File: config.mk
export PLATFORM = ihp-sg13g2
export DESIGN_NAME = pc_fetch_unit
export DESIGN_NICKNAME = d
export VERILOG_FILES = /design/src/rtl/pc_fetch_unit.sv
export SDC_FILE = /design/constraint.sdc
export NUM_CORES = 1
export LEC_CHECK = 0
export ABC_AREA = 0
export BUFFER_PORTS_ARGS = -buffer_cell sg13g2_buf_2
export CAP_MARGIN = 25
export CORE_ASPECT_RATIO = 0.75
export CORE_UTILIZATION = 38
export DETAILED_ROUTE_END_ITERATION = 12
export GPL_TIMING_DRIVEN = 0
export MAX_ROUTING_LAYER = Metal4
export PLACE_DENSITY = 0.67
export SYNTH_ARGS = -nofsm -noshare
export SYNTH_HDL_FRONTEND = slang
export SYNTH_SLANG_ARGS = --single-unit
export TNS_END_PERCENT = 1
File: constraint.sdc
create_clock -name clk -period 4 [get_ports clk]
set_input_delay 0.6 -clock clk [delete_from_list [all_inputs] [get_ports clk]]
set_output_delay 0.6 -clock clk [all_outputs]
set_load 0.005 [all_outputs]
File: src/rtl/pc_fetch_unit.sv
// rtl/pc_fetch_unit.sv - PC generator with single-outstanding fetch and 2-entry instruction buffer
// Redirects flush the buffer and turn any in-flight request into a discard.
module pc_fetch_unit #(
    parameter logic [63:0] RESET_PC   = 64'h0000_0000_0000_0000,
    parameter int          FIFO_DEPTH = 2
) (
    input  logic        clk,
    input  logic        rst_n,
    input  logic        redirect_valid,
    input  logic [63:0] redirect_pc,
    input  logic [20:0] redirect_imm,
    output logic        imem_req_valid,
    output logic [63:0] imem_req_addr,
    input  logic        imem_req_ready,
    input  logic        imem_rsp_valid,
    input  logic [31:0] imem_rsp_data,
    output logic        inst_valid,
    output logic [31:0] inst_data,
    output logic [63:0] inst_pc,
    input  logic        inst_ready,
    output logic        misalign_err
);

    typedef enum logic [1:0] {ST_RUN, ST_WAIT, ST_DRAIN} state_e;

    state_e      state_q, state_d;
    logic [63:0] fetch_pc_q, fetch_pc_d;
    logic [63:0] pend_pc_q, pend_pc_d;
    logic [31:0] buf_data_q [FIFO_DEPTH];
    logic [63:0] buf_pc_q   [FIFO_DEPTH];
    logic        rd_ptr_q, wr_ptr_q;
    logic [1:0]  count_q, count_d;
    logic        misalign_q;

    logic [63:0] target;
    logic        aligned, redir, req_hs, push, pop;

    assign target  = redirect_pc + {{43{redirect_imm[20]}}, redirect_imm};
    assign aligned = (target[1:0] == 2'b00);
    assign redir   = redirect_valid && aligned;

    // Request is masked during reset so nothing is issued while state is being cleared.
    assign imem_req_valid = rst_n && (state_q == ST_RUN) && (count_q < 2'd2);
    assign imem_req_addr  = fetch_pc_q;
    assign req_hs         = imem_req_valid && imem_req_ready;

    assign push       = (state_q == ST_WAIT) && imem_rsp_valid && !redir;
    assign inst_valid = (count_q != 2'd0) && !redir;
    assign pop        = inst_valid && inst_ready;
    assign inst_data  = buf_data_q[rd_ptr_q];
    assign inst_pc    = buf_pc_q[rd_ptr_q];
    assign misalign_err = misalign_q;

    always_comb begin
        state_d    = state_q;
        fetch_pc_d = fetch_pc_q;
        pend_pc_d  = pend_pc_q;
        unique case (state_q)
            ST_RUN: begin
                if (req_hs) begin
                    state_d    = redir ? ST_DRAIN : ST_WAIT;
                    pend_pc_d  = fetch_pc_q;
                    fetch_pc_d = fetch_pc_q + 64'd4;
                end
            end
            ST_WAIT: begin
                if (imem_rsp_valid) begin
                    state_d = ST_RUN;
                end else if (redir) begin
                    state_d = ST_DRAIN;
                end
            end
            ST_DRAIN: begin
                if (imem_rsp_valid) begin
                    state_d = ST_RUN;
                end
            end
            default: state_d = ST_RUN;
        endcase
        if (redir) begin
            fetch_pc_d = target;
        end
    end

    always_comb begin
        count_d = count_q + {1'b0, push} - {1'b0, pop};
        if (redir) begin
            count_d = 2'd0;
        end
    end

    always_ff @(posedge clk or negedge rst_n) begin
        if (!rst_n) begin
            state_q    <= ST_RUN;
            fetch_pc_q <= RESET_PC;
            pend_pc_q  <= RESET_PC;
            misalign_q <= 1'b0;
        end else begin
            state_q    <= state_d;
            fetch_pc_q <= fetch_pc_d;
            pend_pc_q  <= pend_pc_d;
            misalign_q <= redirect_valid && !aligned;
        end
    end

    always_ff @(posedge clk or negedge rst_n) begin
        if (!rst_n) begin
            rd_ptr_q <= 1'b0;
            wr_ptr_q <= 1'b0;
            count_q  <= 2'd0;
            for (int i = 0; i < FIFO_DEPTH; i++) begin
                buf_data_q[i] <= 32'd0;
                buf_pc_q[i]   <= 64'd0;
            end
        end else begin
            count_q <= count_d;
            if (redir) begin
                rd_ptr_q <= 1'b0;
                wr_ptr_q <= 1'b0;
            end else begin
                if (push) begin
                    buf_data_q[wr_ptr_q] <= imem_rsp_data;
                    buf_pc_q[wr_ptr_q]   <= pend_pc_q;
                    wr_ptr_q             <= ~wr_ptr_q;
                end
                if (pop) begin
                    rd_ptr_q <= ~rd_ptr_q;
                end
            end
        end
    end

endmodule

==> Implementation_results.wiki, run 1 <==
{| class="wikitable"
! Metric !! Value
|-
| Sequential group share of total power || 0.543
|-
| Top metal layer carrying routed signals || Metal4
|-
| Arrival time reported for the critical path endpoint || around 3500 ps
|-
| Count of hold-fix buffers inserted at cts || 0
|-
| Power per standard cell area || 324 nW/um^2
|-
| Upper clock frequency limit || 296 MHz
|-
| Combinational cell fraction of total power || 0.238
|-
| Initial antenna violation count || 0
|-
| Minimum hold slack || 300 ps
|-
| I/O Buffers || about 210
|-
| Number of placed I/O pins || 286
|-
| Relative max-transition margin || 0.834
|-
| Routability Congestion || 0.631
|-
| Critical path endpoint category || register
|-
| Crit-path cells || buf_2 -> buf_1 -> buf_1 -> buf_1 -> buf_1 -> nand2b_2 -> nor4_2 -> buf_4 -> nand4_1 -> buf_4 -> nor4_2 -> and2_1 -> buf_8 -> nor2b_2 -> buf_8 -> nor2b_2 -> nand4_1 -> xnor2_1 -> mux2_1
|-
| Peak ir drop on the vdd network || about 3800 uV
|-
| Yosys reg bits || 319
|-
| Buffer and inverter count on the worst path || 9
|-
| Detailed-router iteration count before antenna repair || 6
|-
| Average size of a mapped cell || between 15 and 20 um^2
|-
| Portion of synthesized cell area occupied by the leading cell type || 0.469
|-
| Post-cts resize count || 0
|-
| Via density per instance || roughly 6.7
|-
| Final worst-path cycle share || 0.845
|-
| Net switching component of the power || 2.78 mW
|-
| Taps Inserted || 0
|-
| Synth-to-Final Area Change || 15.4%
|-
| Worst min path class || reg2reg
|-
| Cts bufs inserted || approximately 50
|-
| Detail Route Antenna Nets || 0
|-
| CTS HTree Levels || 3
|-
| Number of max-fanout violations in the final report || 0
|-
| DRC viols || 0
|-
| Core Region || a little under 90000 um^2
|-
| CTS tree || built
|-
| Number of nets in the finished design || 2349
|-
| Count of final hold-check violations || 0
|-
| Metal2 WL || 44.0 mm
|-
| Combined global-route utilization of all metal layers || 0.130
|-
| Area of the mapped netlist || roughly 33000 um^2
|-
| Placed cells || 2175
|-
| Chip Height || 291 um
|-
| Slew at the pin closest to its max-slew limit || 417 ps
|-
| Internal portion of total power || 9.70 mW
|-
| Highest-count cells in the layout ignoring fill and taps || sg13g2_mux2_1 (359), sg13g2_dfrbpq_1 (319), sg13g2_buf_1 (312), sg13g2_buf_2 (232), sg13g2_nand2_1 (126)
|-
| Library cell occupying the most area in the post-synthesis netlist || sg13g2_dfrbpq_1
|-
| Setup repair after global routing missed its margin || no
|-
| Vias after detailed routing || 14862
|-
| Final min period || 3380 ps
|-
| Remaining global-route overflow || 0
|-
| # fillers || 5023
|-
| Pin count of the biggest net entering global routing || 9
|-
| Number of pins with negative max-slew slack in the final report || 0
|-
| Warnings, synthesis || 1
|-
| Portion of the post-synthesis area used by sequential elements || 0.469
|-
| Clock transition at the registers of the reported paths || 20 ps
|-
| Layout cell share with drive strength beyond 1 || 0.142
|-
| Clock root cell || sg13g2_buf_16
|-
| Die width || 377 um
|-
| Most frequent standard cell in the layout excluding fill and tap cells || sg13g2_mux2_1
|-
| Final-report setup violation count || 0
|-
| Post-synthesis cell type count || 37
|-
| First DRT Iteration DRCs || 1148
|-
| Via count of the first global-routing pass || between 15000 and 20000
|-
| Routed wl Metal4 || about 3.1 mm
|-
| Standard-cell row count || 67
|-
| Clock network fraction of design power || 0.219
|-
| Insertion delay of the later-clocked pin in the worst-skew pair || between 200 and 300 ps
|-
| Starting density of the core || 0.386
|-
| Main area contributors after synthesis || sg13g2_dfrbpq_1 (47%), sg13g2_mux2_1 (20%), sg13g2_xnor2_1 (4.1%), sg13g2_buf_1 (3.9%), sg13g2_nand2_1 (2.7%)
|-
| Sum of negative setup slack || 0 ps
|-
| Main flop type after synthesis || sg13g2_dfrbpq_1
|-
| First-pass GRT wire length || 120 mm
|-
| Maximum net fanout on the critical path || 8
|-
| Clock sink count || roughly 320
|-
| Gate Count Post-Synth || 1828
|-
| Max Cap Violations || 0
|-
| Core Util, Final || 0.445
|-
| Number of buffers inserted to repair setup after CTS || 0
|-
| Post-route clock skew || ~6 ps
|-
| Critical Path Most Common Cell || sg13g2_buf_1
|-
| Sw Share || 0.223
|-
| Cell at the slowest stage of the critical path || sg13g2_nor4_2
|-
| Crit path launch type || primary input
|-
| Clock Path Buffers || 3
|-
| Wire length on Metal3 || 34.2 mm
|-
| HPWL after detailed placement || 66.5 mm
|-
| Cell leakage power || between 3000 and 4000 nW
|-
| Routed wirelength normalized by instance count || 36.5 um
|-
| Run status || finished, final reports clean
|-
| Critical path type || in2reg
|-
| Total length of routed wires || between 80 and 90 mm
|-
| Cell type group with the largest total delay on the critical path || simple AND/OR/NAND/NOR gates
|-
| Highest cell delay on the worst timing path || roughly 350 ps
|-
| Required time of the critical path || 4140 ps
|-
| Number of inserted diodes || 0
|-
| Total Die Area || 110000 um^2
|-
| Post-layout instance count excluding filler cells || 2225
|}
[per-stage QoR]
| stage | instance area, um^2 | power (mW) | worst slack, ps |
|---|---|---|---|
| final | 38500 | 12.5 | 621 |
| after global routing | 38500 | 13.0 | 335 |
| after CTS | 38500 | 12.5 | 554 |
| after detailed placement | 36200 | 9.81 | 266 |
| after global placement | 35300 | 9.70 | -2470 |
| after floorplan | 33400 | 8.40 | 1640 |
[path summary, 6_finish.rpt]
path	endpoint	slack [ps]	from	cells past startpoint
worst min register to register	pend_pc_q[3]	300	pend_pc_q[3]	2
worst min-delay path	pend_pc_q[3]	300	pend_pc_q[3]	2
worst max register to register	imem_req_addr[52]	1550	imem_req_addr[9]	14
max in group asynchronous	imem_req_addr[40]	2330	rst_n	6
worst max-delay path	imem_req_addr[52]	620	rst_n	19
min in group asynchronous	imem_req_addr[36]	930	rst_n	3
[power by group through the flow]
stage          clock (mW)  combinational (mW)  sequential, mW
3_3_place_gp            0                2.89            6.81
2_1_floorplan           0                1.82            6.58
5_1_grt              2.86                3.25            6.89
3_5_place_dp            0                2.99            6.81
4_1_cts              2.74                3.02            6.78
6_report             2.73                2.97            6.77
[cells by family (layout without fill, tap and decap cells)]
family          after synthesis  after routing  share of synthesized area
simple gates                549            549                      0.151
mux                         359            359                      0.195
flops                       319            319                      0.469
buf+inv                     256            650                     0.0615
compound gates              205            205                     0.0628
xor+xnor                    139            139                     0.0605
other cells                   1              4                   0.000218
[routing by layer]
layer   global-route usage  vias to the layer above
Metal1                   -                     7369
Metal2               0.242                     7029
Metal3               0.143                      464
Metal4             0.00266                        0
Metal5                   -                        -
[area by class of cell]
type	count	area, um^2	area share
buffer	220	1850	0.0482
clock buffer	49	2220	0.0578
clock inverter	1	5.44	0.000142
inverter	36	196	0.00509
multi-input combinational	1252	15600	0.407
sequential	319	15600	0.406
tie	4	29.0	0.000755
timing repair buffer	344	2880	0.0749
[cells in the mapped netlist, types with 22 or more instances]
master             n
sg13g2_nand2b_1   22
sg13g2_nor2_1     98
sg13g2_nor4_1     31
sg13g2_nand4_1    34
sg13g2_inv_1      36
sg13g2_a21o_1     22
sg13g2_a22oi_1    22
sg13g2_nor3_1     43
sg13g2_buf_1     180
sg13g2_o21ai_1    82
sg13g2_nand3_1    64
sg13g2_mux2_1    359
sg13g2_dfrbpq_1  319
sg13g2_a21oi_1    58
sg13g2_xor2_1     45
sg13g2_xnor2_1    94
sg13g2_nand2_1   126
sg13g2_and2_1     40
[worst reg2reg max path, stage delays in order (launching register included)]
cell and delay, ps:
sg13g2_dfrbpq_1 230, sg13g2_buf_16 100, sg13g2_nand3_1 130, sg13g2_nor4_2 230
sg13g2_nand4_1 170, sg13g2_buf_4 110, sg13g2_nor4_2 350, sg13g2_and2_1 190
sg13g2_buf_8 80, sg13g2_nor2b_2 120, sg13g2_buf_8 110, sg13g2_nor2b_2 120
sg13g2_nand4_1 140, sg13g2_xnor2_1 120, sg13g2_mux2_1 130
[flip-flops by register name, indices dropped and copies added (netlist names)]
| name | count |
|---|---|
| buf_data_q | 64 |
| buf_pc_q | 124 |
| count_q | 2 |
| imem_req_addr | 62 |
| misalign_err | 1 |
| pend_pc_q | 62 |
| rd_ptr_q | 1 |
| state_q | 2 |
| wr_ptr_q | 1 |
No activity file was read; power rests on OpenSTA's default activity.
==> inputs of run 2 (changes only) <==
==> constraint.sdc (replaced) <==
create_clock -name clk -period 3.3 [get_ports clk]
set_input_delay 0.495 -clock clk [delete_from_list [all_inputs] [get_ports clk]]
set_output_delay 0.495 -clock clk [all_outputs]
set_load 0.005 [all_outputs]
==> run 2 against run 1 <==
Net effect:
- sequential cell count is the same
- first-iteration DRC count shrank 3.9%
- non-clock buffer count up 4
- register-to-register slack got worse by 580 ps
- core utilization is 0.057 points higher
- global-route usage hardly changed
- setup slack got worse by 360 ps
- cell count rose by 0.18%
- combinational power grew 21%
- die area did not move
- clock skew about the same
- power grew 21%
==> Implementation_results.wiki, run 2 (same netlist as run 1, synthesis figures left out) <==
{| class="wikitable"
! Metric !! Value
|-
| Area of the multi-input gates || 15600 um^2 (unchanged)
|-
| Clock sink count || 319 (unchanged)
|-
| Clock Path Buffers || 3 (unchanged)
|-
| Combined global-route utilization of all metal layers || 0.130 (about the same)
|-
| Final worst-path cycle share || 0.922
|-
| Highest-count cells in the layout ignoring fill and taps || sg13g2_mux2_1 (359), sg13g2_dfrbpq_1 (319), sg13g2_buf_1 (313), sg13g2_buf_2 (234), sg13g2_nand2_1 (126)
|-
| Run status || finished, final reports clean
|-
| Slew at the pin closest to its max-slew limit || 335 ps (-82.1 ps)
|-
| Post-DP Area || 36200 um^2 (unchanged)
|-
| Total length of routed wires || 81.2 mm (about the same)
|-
| Clock root cell || sg13g2_buf_16
|-
| Sum of negative setup slack || 0 ps (unchanged)
|-
| Setup repair after global routing missed its margin || no
|-
| Critical Path Most Common Cell || sg13g2_buf_1
|-
| Via density per instance || 6.67 (about the same)
|-
| Launching point of the worst reg2reg path || imem_req_addr[9]
|-
| Number of inserted diodes || 0 (unchanged)
|-
| Worst min path class || reg2reg
|-
| Standard-cell row count || 67 (unchanged)
|-
| Routability Congestion || 0.631 (unchanged)
|-
| Crit path launch type || primary input
|-
| Critical path type || in2reg
|-
| Detail Route Antenna Nets || 0 (unchanged)
|-
| FF/Latch Area || 15600 um^2 (unchanged)
|-
| Required time of the critical path || 3430 ps (-710 ps)
|-
| Taps Inserted || 0 (unchanged)
|-
| Cts bufs inserted || 49 (unchanged)
|-
| Top flop regs || buf_pc_q x124, buf_data_q x64
|-
| Chip Height || 291 um (unchanged)
|-
| Cell type group with the largest total delay on the critical path || simple AND/OR/NAND/NOR gates
|-
| Number of max-fanout violations in the final report || 0 (unchanged)
|-
| Placed cells || 2175 (unchanged)
|-
| Max Cap Violations || 0 (unchanged)
|-
| Via count of the first global-routing pass || 15396 (+0.039%)
|-
| Number of nets in the finished design || 2353 (+0.17%)
|-
| Post-layout instance count excluding filler cells || 2229 (+0.18%)
|-
| Wire length on Metal3 || 34.1 mm (-0.29%)
|-
| Routed wl Metal4 || 3.15 mm (+0.61%)
|-
| Core Region || 86400 um^2 (unchanged)
|-
| Routed wirelength normalized by instance count || 36.5 um (-0.20%)
|-
| Min-delay src || pend_pc_q[3]
|-
| Starting density of the core || 0.386 (unchanged)
|-
| HPWL after detailed placement || 66.5 mm (unchanged)
|-
| Highest cell delay on the worst timing path || 210 ps (-140 ps)
|-
| Total Die Area || 110000 um^2 (unchanged)
|-
| Metal2 WL || 44.0 mm (+0.13%)
|-
| Final min period || 3040 ps
|-
| Crit-path cells || buf_2 -> buf_1 -> buf_1 -> buf_1 -> buf_2 -> nand2b_2 -> nor4_2 -> buf_4 -> nand4_1 -> buf_4 -> nor3_1 -> and3_1 -> and2_1 -> buf_1 -> and3_1 -> mux2_1 -> a21o_1 -> nor3_1
|-
| Buffer and inverter count on the worst path || 8 (-1)
|-
| Count of final hold-check violations || 0 (unchanged)
|-
| Register ranked first by flip-flop count || buf_pc_q
|-
| Synth-to-Final Area Change || 15.5%
|-
| I/O Buffers || 212 (unchanged)
|-
| Relative max-transition margin || 0.866 (+0.0327)
|-
| Insertion delay of the later-clocked pin in the worst-skew pair || 270 ps (about the same)
|-
| Pin count of the biggest net entering global routing || 9 (unchanged)
|-
| Post-route clock skew || 5.68 ps (-0.323 ps)
|-
| First-pass GRT wire length || 120 mm (about the same)
|-
| Peak ir drop on the vdd network || 4600 uV (+21%)
|-
| Initial antenna violation count || 0 (unchanged)
|-
| First DRT Iteration DRCs || 1103 (-3.9%)
|-
| Cell leakage power || 3250 nW (about the same)
|-
| Finished Cell Area || 38500 um^2 (+0.13%)
|-
| Number of flip-flops in the largest register || 124 (unchanged)
|-
| CTS tree || built
|-
| # fillers || 5024 (+0.020%)
|-
| Power per standard cell area || 393 nW/um^2 (+21%)
|-
| Critical path endpoint category || register
|-
| Final-report setup violation count || 0 (unchanged)
|-
| Detailed-router iteration count before antenna repair || 5 (-1)
|-
| Die width || 377 um (unchanged)
|-
| DRC viols || 0 (unchanged)
|-
| Vias after detailed routing || 14875 (+0.087%)
|-
| Most frequent standard cell in the layout excluding fill and tap cells || sg13g2_mux2_1
|-
| Layout cell share with drive strength beyond 1 || 0.143 (+0.00109)
|-
| Upper clock frequency limit || between 300 and 400 MHz
|-
| Source of the critical timing path || rst_n
|-
| Maximum net fanout on the critical path || 8 (unchanged)
|-
| Number of pins with negative max-slew slack in the final report || 0 (unchanged)
|-
| Clock transition at the registers of the reported paths || 30 ps (about the same)
|-
| Remaining global-route overflow || 0 (unchanged)
|-
| Number of placed I/O pins || 286 (unchanged)
|-
| Arrival time reported for the critical path endpoint || 3170 ps (-350 ps)
|-
| CTS HTree Levels || 3 (unchanged)
|-
| Cell at the slowest stage of the critical path || sg13g2_and3_1
|}
run 2: cell count changes in the layout (fill, tap and decap cells not counted), sizes merged:
cell	delta
buf	+4
run 2: metal layers:
metal / share of wire / GRT usage
Metal2: 0.54 / 0.242
Metal3: 0.42 / 0.142
Metal4: 0.039 / 0.00258
Metal5: 0 / -
run 2: cell type report:
type                    count  area share
plain buffers             220      0.0481
clock buffers              49      0.0577
clock inverters             1    0.000141
inverters                  36     0.00509
multi-input cells        1252       0.406
flip-flops and latches    319       0.406
tie cells                   4    0.000754
repair buffers            348      0.0761
run 2: report_power, final:
| part | switching (mW) | internal (mW) | total [mW] |
|---|---|---|---|
| Sequential | 0.722 | 7.49 | 8.21 |
| Combinational | 1.50 | 2.10 | 3.60 |
| Clock | 1.14 | 2.16 | 3.31 |
| Total | 3.36 | 11.8 | 15.1 |
run 2: worst paths after layout:
kind | to | slack (ps) | cells past startpoint
max | imem_req_addr[36] | 260 | 18
min | pend_pc_q[3] | 300 | 2
max reg2reg | imem_req_addr[36] | 970 | 13
min reg2reg | pend_pc_q[3] | 300 | 2
max in group asynchronous | imem_req_addr[40] | 1730 | 6
min in group asynchronous | imem_req_addr[36] | 830 | 3
run 2: repair_timing:
action / in CTS / in global routing
hold buffers: 0 / 0
pin swaps: 1 / 0
gates resized for setup: 0 / 1
hold endpoints to repair: 0 / 0
setup endpoints to repair: 1 / 4
setup buffers: 4 / 0
run 2: worst reg2reg max path: stages, from the launching register on:
cell,delay (ps)
sg13g2_dfrbpq_1,230
sg13g2_buf_16,100
sg13g2_nand3_1,130
sg13g2_nor4_2,230
sg13g2_nand4_1,170
sg13g2_buf_4,110
sg13g2_nor3_1,200
sg13g2_and3_1,210
sg13g2_and2_1,100
sg13g2_buf_1,120
sg13g2_and3_1,160
sg13g2_mux2_1,180
sg13g2_a21o_1,110
sg13g2_nor3_1,120
run 2: metrics by stage:
step                 util  total power, mW  hold slack (ps)  setup WS [ps]
floorplan               -             10.2              272           1050
global route        0.446             15.8              316           21.0
detailed placement  0.419             11.9              287           -329
CTS                 0.446             15.2              301            125
finish              0.446             15.1              300            258
global placement    0.408             11.8              285          -3070
